## src/rtl/fpu_config_loader.sv

```systemverilog
// fpu_config_loader: fetches a 6-word config record and commits it atomically to the FPU datapath.
// Define FPU_CONFIG_CHECK_EN to flag zero sizes, aliased or misaligned addresses on config_err.
module fpu_config_loader #(
    parameter logic [31:0] CONFIG_BASE = 32'h0000_1000,
    parameter logic [31:0] WORD_STRIDE = 32'd4
) (
    input  logic            clk,
    input  logic            rst_n,
    input  logic            load_config_start,
    input  logic            mapped_data_valid,
    input  logic [31:0]     data_mem,
    output logic            mem_rd,
    output logic [31:0]     address_mem,
    output logic            load_config_done,
    output logic [8:0][7:0] filter,
    output logic [15:0]     image_width,
    output logic [15:0]     image_height,
    output logic [31:0]     start_address,
    output logic [31:0]     result_address,
    output logic            config_err
);
    typedef enum logic [1:0] {IDLE, FETCH, COMMIT, DONE} state_t;
    state_t state, state_nxt;
    logic [2:0] idx;
    logic [31:0] sh_size, sh_src, sh_dst, sh_f0, sh_f1;
    logic [7:0] sh_f8;
    always_ff @(posedge clk or negedge rst_n)
        if (!rst_n) state <= IDLE;
        else state <= state_nxt;
    always_comb begin
        state_nxt = state;
        case (state)
            IDLE, DONE: state_nxt = load_config_start ? FETCH : state;
            FETCH:      state_nxt = idx > 3'd5 ? IDLE : (mapped_data_valid && idx == 3'd5) ? COMMIT : FETCH;
            COMMIT:     state_nxt = DONE;
            default:    state_nxt = IDLE;
        endcase
    end
    always_comb begin
        mem_rd           = state == FETCH;
        address_mem      = mem_rd ? CONFIG_BASE + 32'(idx) * WORD_STRIDE : '0;
        load_config_done = state == DONE;
    end
    // Words land in shadow registers so a partial fetch never reaches the datapath.
    always_ff @(posedge clk or negedge rst_n)
        if (!rst_n) begin
            idx            <= '0;
            sh_size        <= '0;
            sh_src         <= '0;
            sh_dst         <= '0;
            sh_f0          <= '0;
            sh_f1          <= '0;
            sh_f8          <= '0;
            filter         <= '0;
            image_width    <= '0;
            image_height   <= '0;
            start_address  <= '0;
            result_address <= '0;
        end else begin
            idx <= state != FETCH ? 3'd0 : mapped_data_valid ? idx + 3'd1 : idx;
            if (state == FETCH && mapped_data_valid)
                case (idx)
                    3'd0:    sh_size <= data_mem;
                    3'd1:    sh_src  <= data_mem;
                    3'd2:    sh_dst  <= data_mem;
                    3'd3:    sh_f0   <= data_mem;
                    3'd4:    sh_f1   <= data_mem;
                    3'd5:    sh_f8   <= data_mem[7:0];
                    default: ;
                endcase
            if (state == COMMIT) begin
                image_width    <= sh_size[15:0];
                image_height   <= sh_size[31:16];
                start_address  <= sh_src;
                result_address <= sh_dst;
                filter         <= {sh_f8, sh_f1, sh_f0};
            end
        end
`ifdef FPU_CONFIG_CHECK_EN
    always_ff @(posedge clk or negedge rst_n)
        if (!rst_n) config_err <= 1'b0;
        else if (state == COMMIT)
            config_err <= sh_size[15:0] == 16'd0 || sh_size[31:16] == 16'd0 || sh_src == sh_dst
                          || |sh_src[1:0] || |sh_dst[1:0];
`else
    assign config_err = 1'b0;
`endif
endmodule

```

## config.mk

```make
export PLATFORM = asap7
export DESIGN_NAME = fpu_config_loader
export DESIGN_NICKNAME = d
export VERILOG_FILES = /design/src/rtl/fpu_config_loader.sv
export SDC_FILE = /design/constraint.sdc
export NUM_CORES = 1
export LEC_CHECK = 0
export BUFFER_PORTS_ARGS = -buffer_cell BUFx3_ASAP7_75t_R
export CORE_MARGIN = 1.2
export CORE_UTILIZATION = 62
export CORNER = BC
export DETAILED_ROUTE_END_ITERATION = 7
export PLACE_DENSITY = 0.87
export RECOVER_POWER = 25
export SYNTH_ARGS = -nofsm -noshare
export SYNTH_HDL_FRONTEND = slang
export SYNTH_SLANG_ARGS = --single-unit
```

## constraint.sdc

```tcl
# times in ps, capacitances in fF
create_clock -name clk -period 510 [get_ports clk]
set_input_delay 102 -clock clk [delete_from_list [all_inputs] [get_ports clk]]
set_output_delay 102 -clock clk [all_outputs]
set_load 5 [all_outputs]
```

==> reports/metrics.cfg, run 1 <==
[sta]
setup_tns_ps=0
finalCritPeriodShare=0.812
fin_skew_ps=5.30
slew_violations=217
tightestPinTransition_ps=440
finalSetupViolCount=0
slew_headroom=-0.374
rsz0062_at_grt=false
timing.final.crit_period_ps=414
max_freq_mhz=2420
hold_viol=0

[clock_network]
clkSinkCount=341
cts_resized=0
cts.path.max_buffers=3
clk_pin_slew_ps=11
cts_setup_buffers=0
clk_root_buffer_cell=BUFx4
cts_hold_buf=0
htree_levels=2
clk_latency_ps=71
numCtsBuffers=39
cts_tree=built

[critical_path]
cp_num_buf_inv=4
critPathLaunchType=input pin
crit_top_cell=BUFx2
required_ps=607
max_stage_delay_ps=99
critPathMaxFanout=131
cp_top_family=buffers and inverters
cp.arrival_ps=511
cp_slowest_cell=BUFx2
crit_type=in2async
cp_cell_sequence=BUFx2 > BUFx2 > BUFx16f > BUFx3
end_kind=asynchronous set/reset pin

[synth]
ys_top_cells_by_area=DFFASRHQNx1, OA21x2, AO21x1
synth-simple-area-share=0.149
syn_avg_cell_area_um2=0.156
synth_compound_area_frac=0.152
synth_top_area_share=0.605
yosysMostFrequentCell=DFFASRHQNx1
synth_warnings=1
ys_async_sr_fraction=1.00
syn_inst=1370
synth_cell_types=22
yosys_register_bits=341
synth_area_um2=214
synth_xor_area_frac=0
synthTopCellsByCount=DFFASRHQNx1, INVx1, OA21x2, AO21x1
ys_seq_area_frac=0.605
synthAdderAreaFrac=0
yosysTopAreaCell=DFFASRHQNx1
ys.flop_type=DFFASRHQNx1
synth_comb_area_leader=compound AO/OA/AOI/OAI gates

[cells_and_area]
diodes=0
drive_gt1_frac=0.248
n_fill_cell=1610
finalInstanceArea_um2=252
area_growth_pct=18.0
num-nets-final=1924

[power]
leakagePower_nw=113
ir_drop_uv=4850
p_total_mw=5.00
p_per_area_mw_per_mm2=19900
switching_share=0.370
power.internal_mw=3.15
pwr-share-comb=0.447
p_clk_frac=0.153
p_sw_mw=1.85
power.share.sequential=0.400

[routing]
viasPerCell=6.86
drt_iter0_drc=492
drc_errors=0
antenna_left=0
dr_total_vias=14000
dr.pass1.iters=4
wl_per_cell_um=2.12
finalWirelength_um=4330

[floorplanning]
core_um2=339
top_level_ports=239
die_area_um2=439
start_util=0.630
rows=68
die_y_um=21.0
die-width_um=21.0

[run_status]
status=finished, violations left
violations=max-capacitance violations, max-slew violations

[global_routing]
grt_usage=0.118
grt_pass1_vias=12800
grt_pass1_wl_um=6770
grt-ovfl-total=0
grt_max_degree=340

[place]
portBuffers=209
dp.final_hpwl_um=2910
placed_area_um2=243
gp_congestion=0.573

[worst_hold_path]
min_path_type=in2async

[run]
maxCapViolCount=2

-- worst register-to-register path, stage delays in order (launching register included) --
cell and delay, ps:
DFFASRHQNx1 50, INVx2 63, NOR2x2 70, BUFx6f 37, NAND2x1 108, OA21x2 20
-- registers in the layout (all words and copies together) (netlist names) --
signal          count
sh_src             32
result_address     32
sh_dst             32
idx                 3
image_height       16
start_address      32
sh_f1              32
sh_size            32
filter             72
image_width        16
sh_f0              32
sh_f8               8
state               2
-- path summary, 6_finish.rpt --
check	startpoint	end	slack, ps	depth (start not counted)
setup / recovery	rst_n	sh_dst[7]$_DFFE_PN0P_	96	4
hold / removal	rst_n	image_width[8]$_DFFE_PN0P_	23	1
setup reg to reg	state[0]$_DFFE_PN0P_	filter[2]$_DFFE_PN0P_	145	5
hold reg to reg	sh_src[8]$_DFFE_PN0P_	start_address[8]$_DFFE_PN0P_	47	2
max in group clk	state[1]$_DFFE_PN0P_	address_mem[4]	128	3
min in group clk	sh_src[8]$_DFFE_PN0P_	start_address[8]$_DFFE_PN0P_	47	2
-- cell usage in the layout, fill, tap and decap left out, types with 2 or more instances in the layout --
cell         instances
TIELOx1             29
NOR2x1             129
DFFASRHQNx1        341
BUFx8               41
AND4x2               2
BUFx4                5
NAND2x1            130
AO21x2               8
OA21x2             170
BUFx2               19
BUFx6f               2
BUFx3              216
INVx1              213
TIEHIx1            341
AND3x1              48
AND5x2               2
AO21x1             163
AND2x2               2
OR3x1               41
-- power by group through the flow --
stage / Sequential [mW] / Clock, mW / Combinational, mW
final: 2.00 / 0.764 / 2.24
after global routing: 2.03 / 0.796 / 2.32
after CTS: 2.00 / 0.764 / 2.24
after detailed placement: 2.02 / 0 / 2.23
after global placement: 2.01 / 0 / 2.20
after floorplan: 1.98 / 0 / 1.70
-- cell families (layout without fill, tap and decap cells) --
family | Yosys count | count (layout)
AND/OR/NAND/NOR | 358 | 358
AO/OA/AOI/OAI | 342 | 342
flip-flops | 341 | 341
other | 2 | 370
buffers and inverters | 327 | 499
-- stage by stage --
stage	hold WS [ps]	util	cells	setup WS, ps
global route	18.0	0.743	2046	96.0
floorplan	46.2	-	1738	268
global placement	47.8	0.717	1981	209
detailed placement	48.1	0.717	1981	206
CTS	17.9	0.743	2044	147
finish	22.9	0.743	2046	96.0
-- per-layer routing --
layer	global-route usage	vias up	routed length (um)
M4	0.0325	210	662
M5	0.0263	3	166
M2	0.282	7678	1350
M6	0	0	2
M7	0	-	0
M1	-	4910	-
M3	0.243	1229	2150
-- final cells by class --
type,instances,area (um^2),share of cell area
Clock buffer,62,8.85,0.0351
Clock inverter,1,0.102,0.000405
Inverter,214,9.37,0.0372
Multi-Input combinational cell,700,64.5,0.256
Sequential cell,341,129,0.513
Tap cell,136,3.97,0.0157
Tie cell,370,16.2,0.0642
Timing Repair Buffer,222,19.7,0.0783
No activity file was read; power rests on OpenSTA's default activity.
==> run 2: changes to the inputs <==
--- a/config.mk
+++ b/config.mk
@@ -7,10 +7,10 @@
 export LEC_CHECK = 0
 export BUFFER_PORTS_ARGS = -buffer_cell BUFx3_ASAP7_75t_R
 export CORE_MARGIN = 1.2
-export CORE_UTILIZATION = 62
+export CORE_UTILIZATION = 58
 export CORNER = BC
 export DETAILED_ROUTE_END_ITERATION = 7
-export PLACE_DENSITY = 0.87
+export PLACE_DENSITY = 0.82
 export RECOVER_POWER = 25
 export SYNTH_ARGS = -nofsm -noshare
 export SYNTH_HDL_FRONTEND = slang
==> constraint.sdc (replaced) <==
# times in ps, capacitances in fF
create_clock -name clk -period 382 [get_ports clk]
set_input_delay 76.4 -clock clk [delete_from_list [all_inputs] [get_ports clk]]
set_output_delay 76.4 -clock clk [all_outputs]
set_load 5 [all_outputs]
==> run 2 against run 1 <==
The run still ends with max-capacitance violations, max-slew violations unresolved. Sequential power grew 34%. Clock power increased by 43%. Sequential cell count unchanged. Core utilization decreased by 4.0 points. Global-route usage decreased by 0.35 points. Routed wire length increased by 3.1%. Via count is 0.25% higher. Final cell count is 0.83% higher. First-iteration DRC count up 6.5%. Setup slack got worse by 65 ps.
==> reports/metrics.cfg, run 2 (synthesis gave the netlist of run 1 again) <==
[run_status]
status=finished, violations left
violations=max-capacitance violations, max-slew violations

[critical_path]
critPathMaxFanout=174  ; +33%
cp_slowest_cell=BUFx2
critPathLaunchType=input pin
end_kind=asynchronous set/reset pin
crit_type=in2async
cp_cell_sequence=BUFx2 > BUFx6f
cp_top_family=buffers and inverters
r2r_setup_slack_ps=103  ; -42 ps
r2r-start=state[1]$_DFFE_PN0P_
r2r_end=sh_f0[25]$_DFFE_PN0P_
cp_num_buf_inv=2  ; -2
cp.arrival_ps=435  ; -76 ps
required_ps=466  ; -141 ps
max_stage_delay_ps=188  ; +89 ps
rr_worst_depth=5  ; unchanged

[sta]
slew_headroom=-0.974  ; -0.600
finalSetupViolCount=0  ; unchanged
finalCritPeriodShare=0.919
timing.final.crit_period_ps=351
layout_setup_ws_ps=30.8  ; -65.2 ps
max_freq_mhz=2850
fin_skew_ps=4.97  ; -0.325 ps
tightestPinTransition_ps=632  ; +192 ps
rsz0062_at_grt=false
slew_violations=175  ; -19%
hold_viol=0  ; unchanged
setup_tns_ps=0  ; unchanged

[routing]
antenna_left=0  ; unchanged
wl_per_cell_um=2.16  ; +2.2%
viasPerCell=6.82  ; -0.58%
wl_m2_um=1460  ; +8.1%
finalWirelength_um=4470  ; +3.1%
wl_m4_um=626  ; -5.4%
drt_iter0_drc=524  ; +6.5%
dr.pass1.iters=4  ; unchanged
m3WireLength_um=2170  ; +1.0%
drc_errors=0  ; unchanged
dr_total_vias=14100  ; +0.25%

[global_routing]
grt_pass1_wl_um=6920  ; +2.2%
grt_pass1_vias=12900  ; +0.24%
grt_max_degree=175  ; -49%
grt-ovfl-total=0  ; unchanged
grt_usage=0.115  ; -0.00348

[worst_hold_path]
whs_path_depth=3
min_path_type=in2reg
worstHoldStart=load_config_start
min_to=state[1]$_DFFE_PN0P_

[floorplanning]
rows=70  ; +2.9%
die_y_um=21.6  ; +3.0%
die_area_um2=466  ; +6.1%
start_util=0.591  ; -0.0387
die-width_um=21.6  ; +3.0%
top_level_ports=239  ; unchanged
core_um2=361  ; +6.6%

[cells_and_area]
area_growth_pct=19.0
regMostFlops=filter
layout_common_cells=DFFASRHQNx1, TIEHIx1, BUFx3
drive_gt1_frac=0.253  ; +0.00509
diodes=0  ; unchanged
num-nets-final=1936  ; +0.62%
largest_reg_flops=72  ; unchanged
instances_no_fill=2063  ; +0.83%

[clock_network]
cts_setup_buffers=0  ; unchanged
cts_tree=built
cts_hold_buf=0  ; unchanged
clkSinkCount=341  ; unchanged
clk_root_buffer_cell=BUFx4
htree_levels=2  ; unchanged
cts.path.max_buffers=3  ; unchanged
clk_pin_slew_ps=12  ; about the same
numCtsBuffers=38  ; -2.6%
cts_resized=0  ; unchanged
clk_latency_ps=71  ; about the same

[run]
maxCapViolCount=1  ; -1

[place]
dp_slack_ps=120  ; -85.9 ps
portBuffers=209  ; unchanged
dp.final_hpwl_um=3080  ; +6.0%
gp_congestion=0.570  ; -0.58%
dp.cells=2000  ; +0.96%

[power]
p_per_area_mw_per_mm2=26600  ; +34%
leakagePower_nw=115  ; +1.9%
ir_drop_uv=6900  ; +42%

==> run 2: metal layers <==
metal  vias to the layer above  global-route usage  share of wire
M7                           -                   0              0
M6                           0                   0              0
M5                           0              0.0311          0.046
M4                         201              0.0304           0.14
M3                        1132               0.231           0.49
M2                        7797               0.275           0.33
M1                        4935                   -              -
==> run 2: how the worst max path moves through the flow <==
stage | startpoint | end | slack, ps | cells past startpoint
after floorplan | state[0]$_DFFE_PN0P_ | address_mem[2] | 165 | 4
after global placement | state[0]$_DFFE_PN0P_ | address_mem[4] | 124 | 4
after detailed placement | state[1]$_DFFE_PN0P_ | sh_f0[22]$_DFFE_PN0P_ | 120 | 4
after CTS | state[0]$_DFFE_PN0P_ | address_mem[4] | 45 | 4
after global routing | state[0]$_DFFE_PN0P_ | address_mem[4] | 33 | 4
final | rst_n | sh_f1[17]$_DFFE_PN0P_ | 31 | 2
==> run 2: area by class of cell <==
cell class	count	area, um^2
Clock inverter	1	0.0729
Timing Repair Buffer	235	21.0
Fill cell	1769	107
Sequential cell	341	129
Clock buffer	62	9.64
Tap cell	140	4.08
Tie cell	370	16.2
Multi-Input combinational cell	700	64.5
Inverter	214	9.37
==> run 2: metrics by stage <==
stage / power (mW) / instance area, um^2 / hold slack (ps) / utilization
6_report: 6.75 / 254 / 21.4 / 0.703
3_5_place_dp: 5.67 / 245 / 47.6 / 0.677
4_1_cts: 6.75 / 254 / 18.7 / 0.704
2_1_floorplan: 4.92 / 230 / 46.2 / -
5_1_grt: 6.94 / 254 / 18.0 / 0.703
3_3_place_gp: 5.63 / 245 / 47.7 / 0.677
==> run 2: power by group <==
group	internal (mW)	leakage [nW]	total, mW	switching, mW
Clock	0.634	8.25	1.09	0.456
Combinational	1.34	68.6	2.99	1.65
Sequential	2.30	38.2	2.67	0.372
==> run 3: changes to the inputs <==
--- a/config.mk
+++ b/config.mk
@@ -7,10 +7,10 @@
 export LEC_CHECK = 0
 export BUFFER_PORTS_ARGS = -buffer_cell BUFx3_ASAP7_75t_R
 export CORE_MARGIN = 1.2
-export CORE_UTILIZATION = 58
+export CORE_UTILIZATION = 62
 export CORNER = BC
 export DETAILED_ROUTE_END_ITERATION = 7
-export PLACE_DENSITY = 0.82
+export PLACE_DENSITY = 0.87
 export RECOVER_POWER = 25
 export SYNTH_ARGS = -nofsm -noshare
 export SYNTH_HDL_FRONTEND = slang
==> constraint.sdc (replaced) <==
# times in ps, capacitances in fF
create_clock -name clk -period 445 [get_ports clk]
set_input_delay 89 -clock clk [delete_from_list [all_inputs] [get_ports clk]]
set_output_delay 89 -clock clk [all_outputs]
set_load 5 [all_outputs]
==> run 3 against run 2 <==
The run ends with max-slew violations unresolved. Sequential cell count is the same. Hold slack better by 9.5 ps. Global-route usage rose by 0.30 points. Non-clock buffer count down 9. Sequential share of layout area increased by 0.42 points. Total power is 16% lower. Highest routed layer is now M6. Clock skew shrank 0.78 ps. Via count down 0.49%. Largest cell class unchanged. Clock power shrank 22%. Die area down 5.7%. First-iteration DRC count down 17%. Sequential power shrank 14%.
==> reports/metrics.cfg, run 3 (synthesis gave the netlist of run 1 again) <==
[run_status]
status=finished, violations left
violations=max-slew violations

[clock_network]
cts_tree=built
htree_levels=2  ; unchanged
clkSinkCount=341  ; unchanged
numCtsBuffers=38  ; unchanged
clk_latency_ps=70  ; about the same
cts.path.max_buffers=3  ; unchanged
cts_resized=0  ; unchanged
cts_hold_buf=0  ; unchanged
clk_pin_slew_ps=12  ; about the same
clk_root_buffer_cell=BUFx4
cts_setup_buffers=0  ; unchanged

[critical_path]
rr_worst_depth=5  ; unchanged
crit_type=reg2out
required_ps=356  ; -110 ps
max_stage_delay_ps=96  ; -92 ps
critPathLaunchType=flip-flop
critPathMaxFanout=30  ; -83%
r2r-start=state[0]$_DFFE_PN0P_
cp_top_family=flip-flops
r2r_end=image_width[11]$_DFFE_PN0P_
cp_cell_sequence=BUFx3 > AND3x1 > BUFx3
cp.depth=3  ; +1
end_kind=output pin
cp_num_buf_inv=2  ; unchanged
r2r_setup_slack_ps=113  ; +10 ps
cp.arrival_ps=273  ; -162 ps
crit_top_cell=BUFx3
cp_slowest_cell=DFFASRHQNx1

[cells_and_area]
diodes=0  ; unchanged
layout_common_cells=DFFASRHQNx1, TIEHIx1, BUFx3
num-nets-final=1927  ; -0.46%
utilization=0.743  ; +0.0400
drive_gt1_frac=0.248  ; -0.00469
largest_reg_flops=72  ; unchanged
finalInstanceArea_um2=252  ; -0.81%
regMostFlops=filter
instances_no_fill=2047  ; -0.78%
area_growth_pct=18.0

[global_routing]
grt.busiest_layer=M2
grt_max_degree=96  ; -45%
grt_pass1_vias=12800  ; -0.59%
m3_usage=0.237  ; +0.00615
grt_usage=0.118  ; +0.00297
grt_use_m2=0.281  ; +0.00548
grt-ovfl-total=0  ; unchanged
grt.m4_usage=0.0333  ; +0.00291
grt_pass1_wl_um=6740  ; -2.6%

[power]
p_total_mw=5.70  ; -16%
ir_drop_uv=6150  ; -11%
p_per_area_mw_per_mm2=22600  ; -15%
leakagePower_nw=113  ; -1.6%

[place]
dp.cells=1987  ; -0.65%
dp_slack_ps=149  ; +29.0 ps
dp.final_hpwl_um=2990  ; -2.9%
gp_congestion=0.564  ; -1.0%
portBuffers=209  ; unchanged
placed_area_um2=244  ; -0.31%

[floorplanning]
die_y_um=21.0  ; -2.9%
die-width_um=21.0  ; -2.9%
core_um2=339  ; -6.2%
start_util=0.630  ; +0.0387
rows=68  ; -2.9%
die_area_um2=439  ; -5.7%
top_level_ports=239  ; unchanged

[sta]
finalSetupViolCount=0  ; unchanged
fin_skew_ps=4.19  ; -0.783 ps
tightestPinTransition_ps=322  ; -310 ps
slew_violations=14  ; -92%
rsz0062_at_grt=false
slew_headroom=-0.00482  ; +0.969
timing.final.crit_period_ps=362
setup_tns_ps=0  ; unchanged
layout_setup_ws_ps=82.7  ; +51.9 ps
hold_slack_ps=30.9  ; +9.50 ps
finalCritPeriodShare=0.814
hold_viol=0  ; unchanged
max_freq_mhz=2760

[run]
maxCapViolCount=0  ; -1

[worst_hold_path]
min_path_type=in2async

[routing]
antenna_left=0  ; unchanged
drc_errors=0  ; unchanged
dr_total_vias=14000  ; -0.49%
drt_iter0_drc=433  ; -17%
finalWirelength_um=4310  ; -3.6%
dr.pass1.iters=4  ; unchanged
wl_per_cell_um=2.10  ; -2.8%
viasPerCell=6.84  ; +0.29%

## run 3: layout make-up
type	count	area (um^2)
fillers	1647	87.0
multi-input cells	700	64.5
clock buffers	60	8.50
well taps	136	3.97
flip-flops and latches	341	129
repair buffers	226	20.2
tie cells	370	16.2
inverters	214	9.37
## run 3: worst max-delay path by stage
stage | startpoint | endpoint
finish | state[1]$_DFFE_PN0P_ | address_mem[4]
global route | state[1]$_DFFE_PN0P_ | address_mem[4]
CTS | state[1]$_DFFE_PN0P_ | address_mem[4]
detailed placement | state[0]$_DFFE_PN0P_ | sh_f1[26]$_DFFE_PN0P_
global placement | state[0]$_DFFE_PN0P_ | sh_f1[21]$_DFFE_PN0P_
floorplan | state[0]$_DFFE_PN0P_ | address_mem[2]
## run 3: layer usage
metal  part of all wire  vias to the layer above  routed length (um)
M7                    0                        -                   0
M6              0.00046                        0                   2
M5                0.044                        6                 189
M4                 0.16                      211                 673
M3                 0.48                     1262                2090
M2                 0.31                     7603                1350
M1                    -                     4914                   -
## run 3: where the power goes
| part | internal (mW) | switching, mW |
|---|---|---|
| combinational | 1.15 | 1.41 |
| sequential | 1.97 | 0.325 |
| clock | 0.466 | 0.382 |
| total | 3.58 | 2.11 |
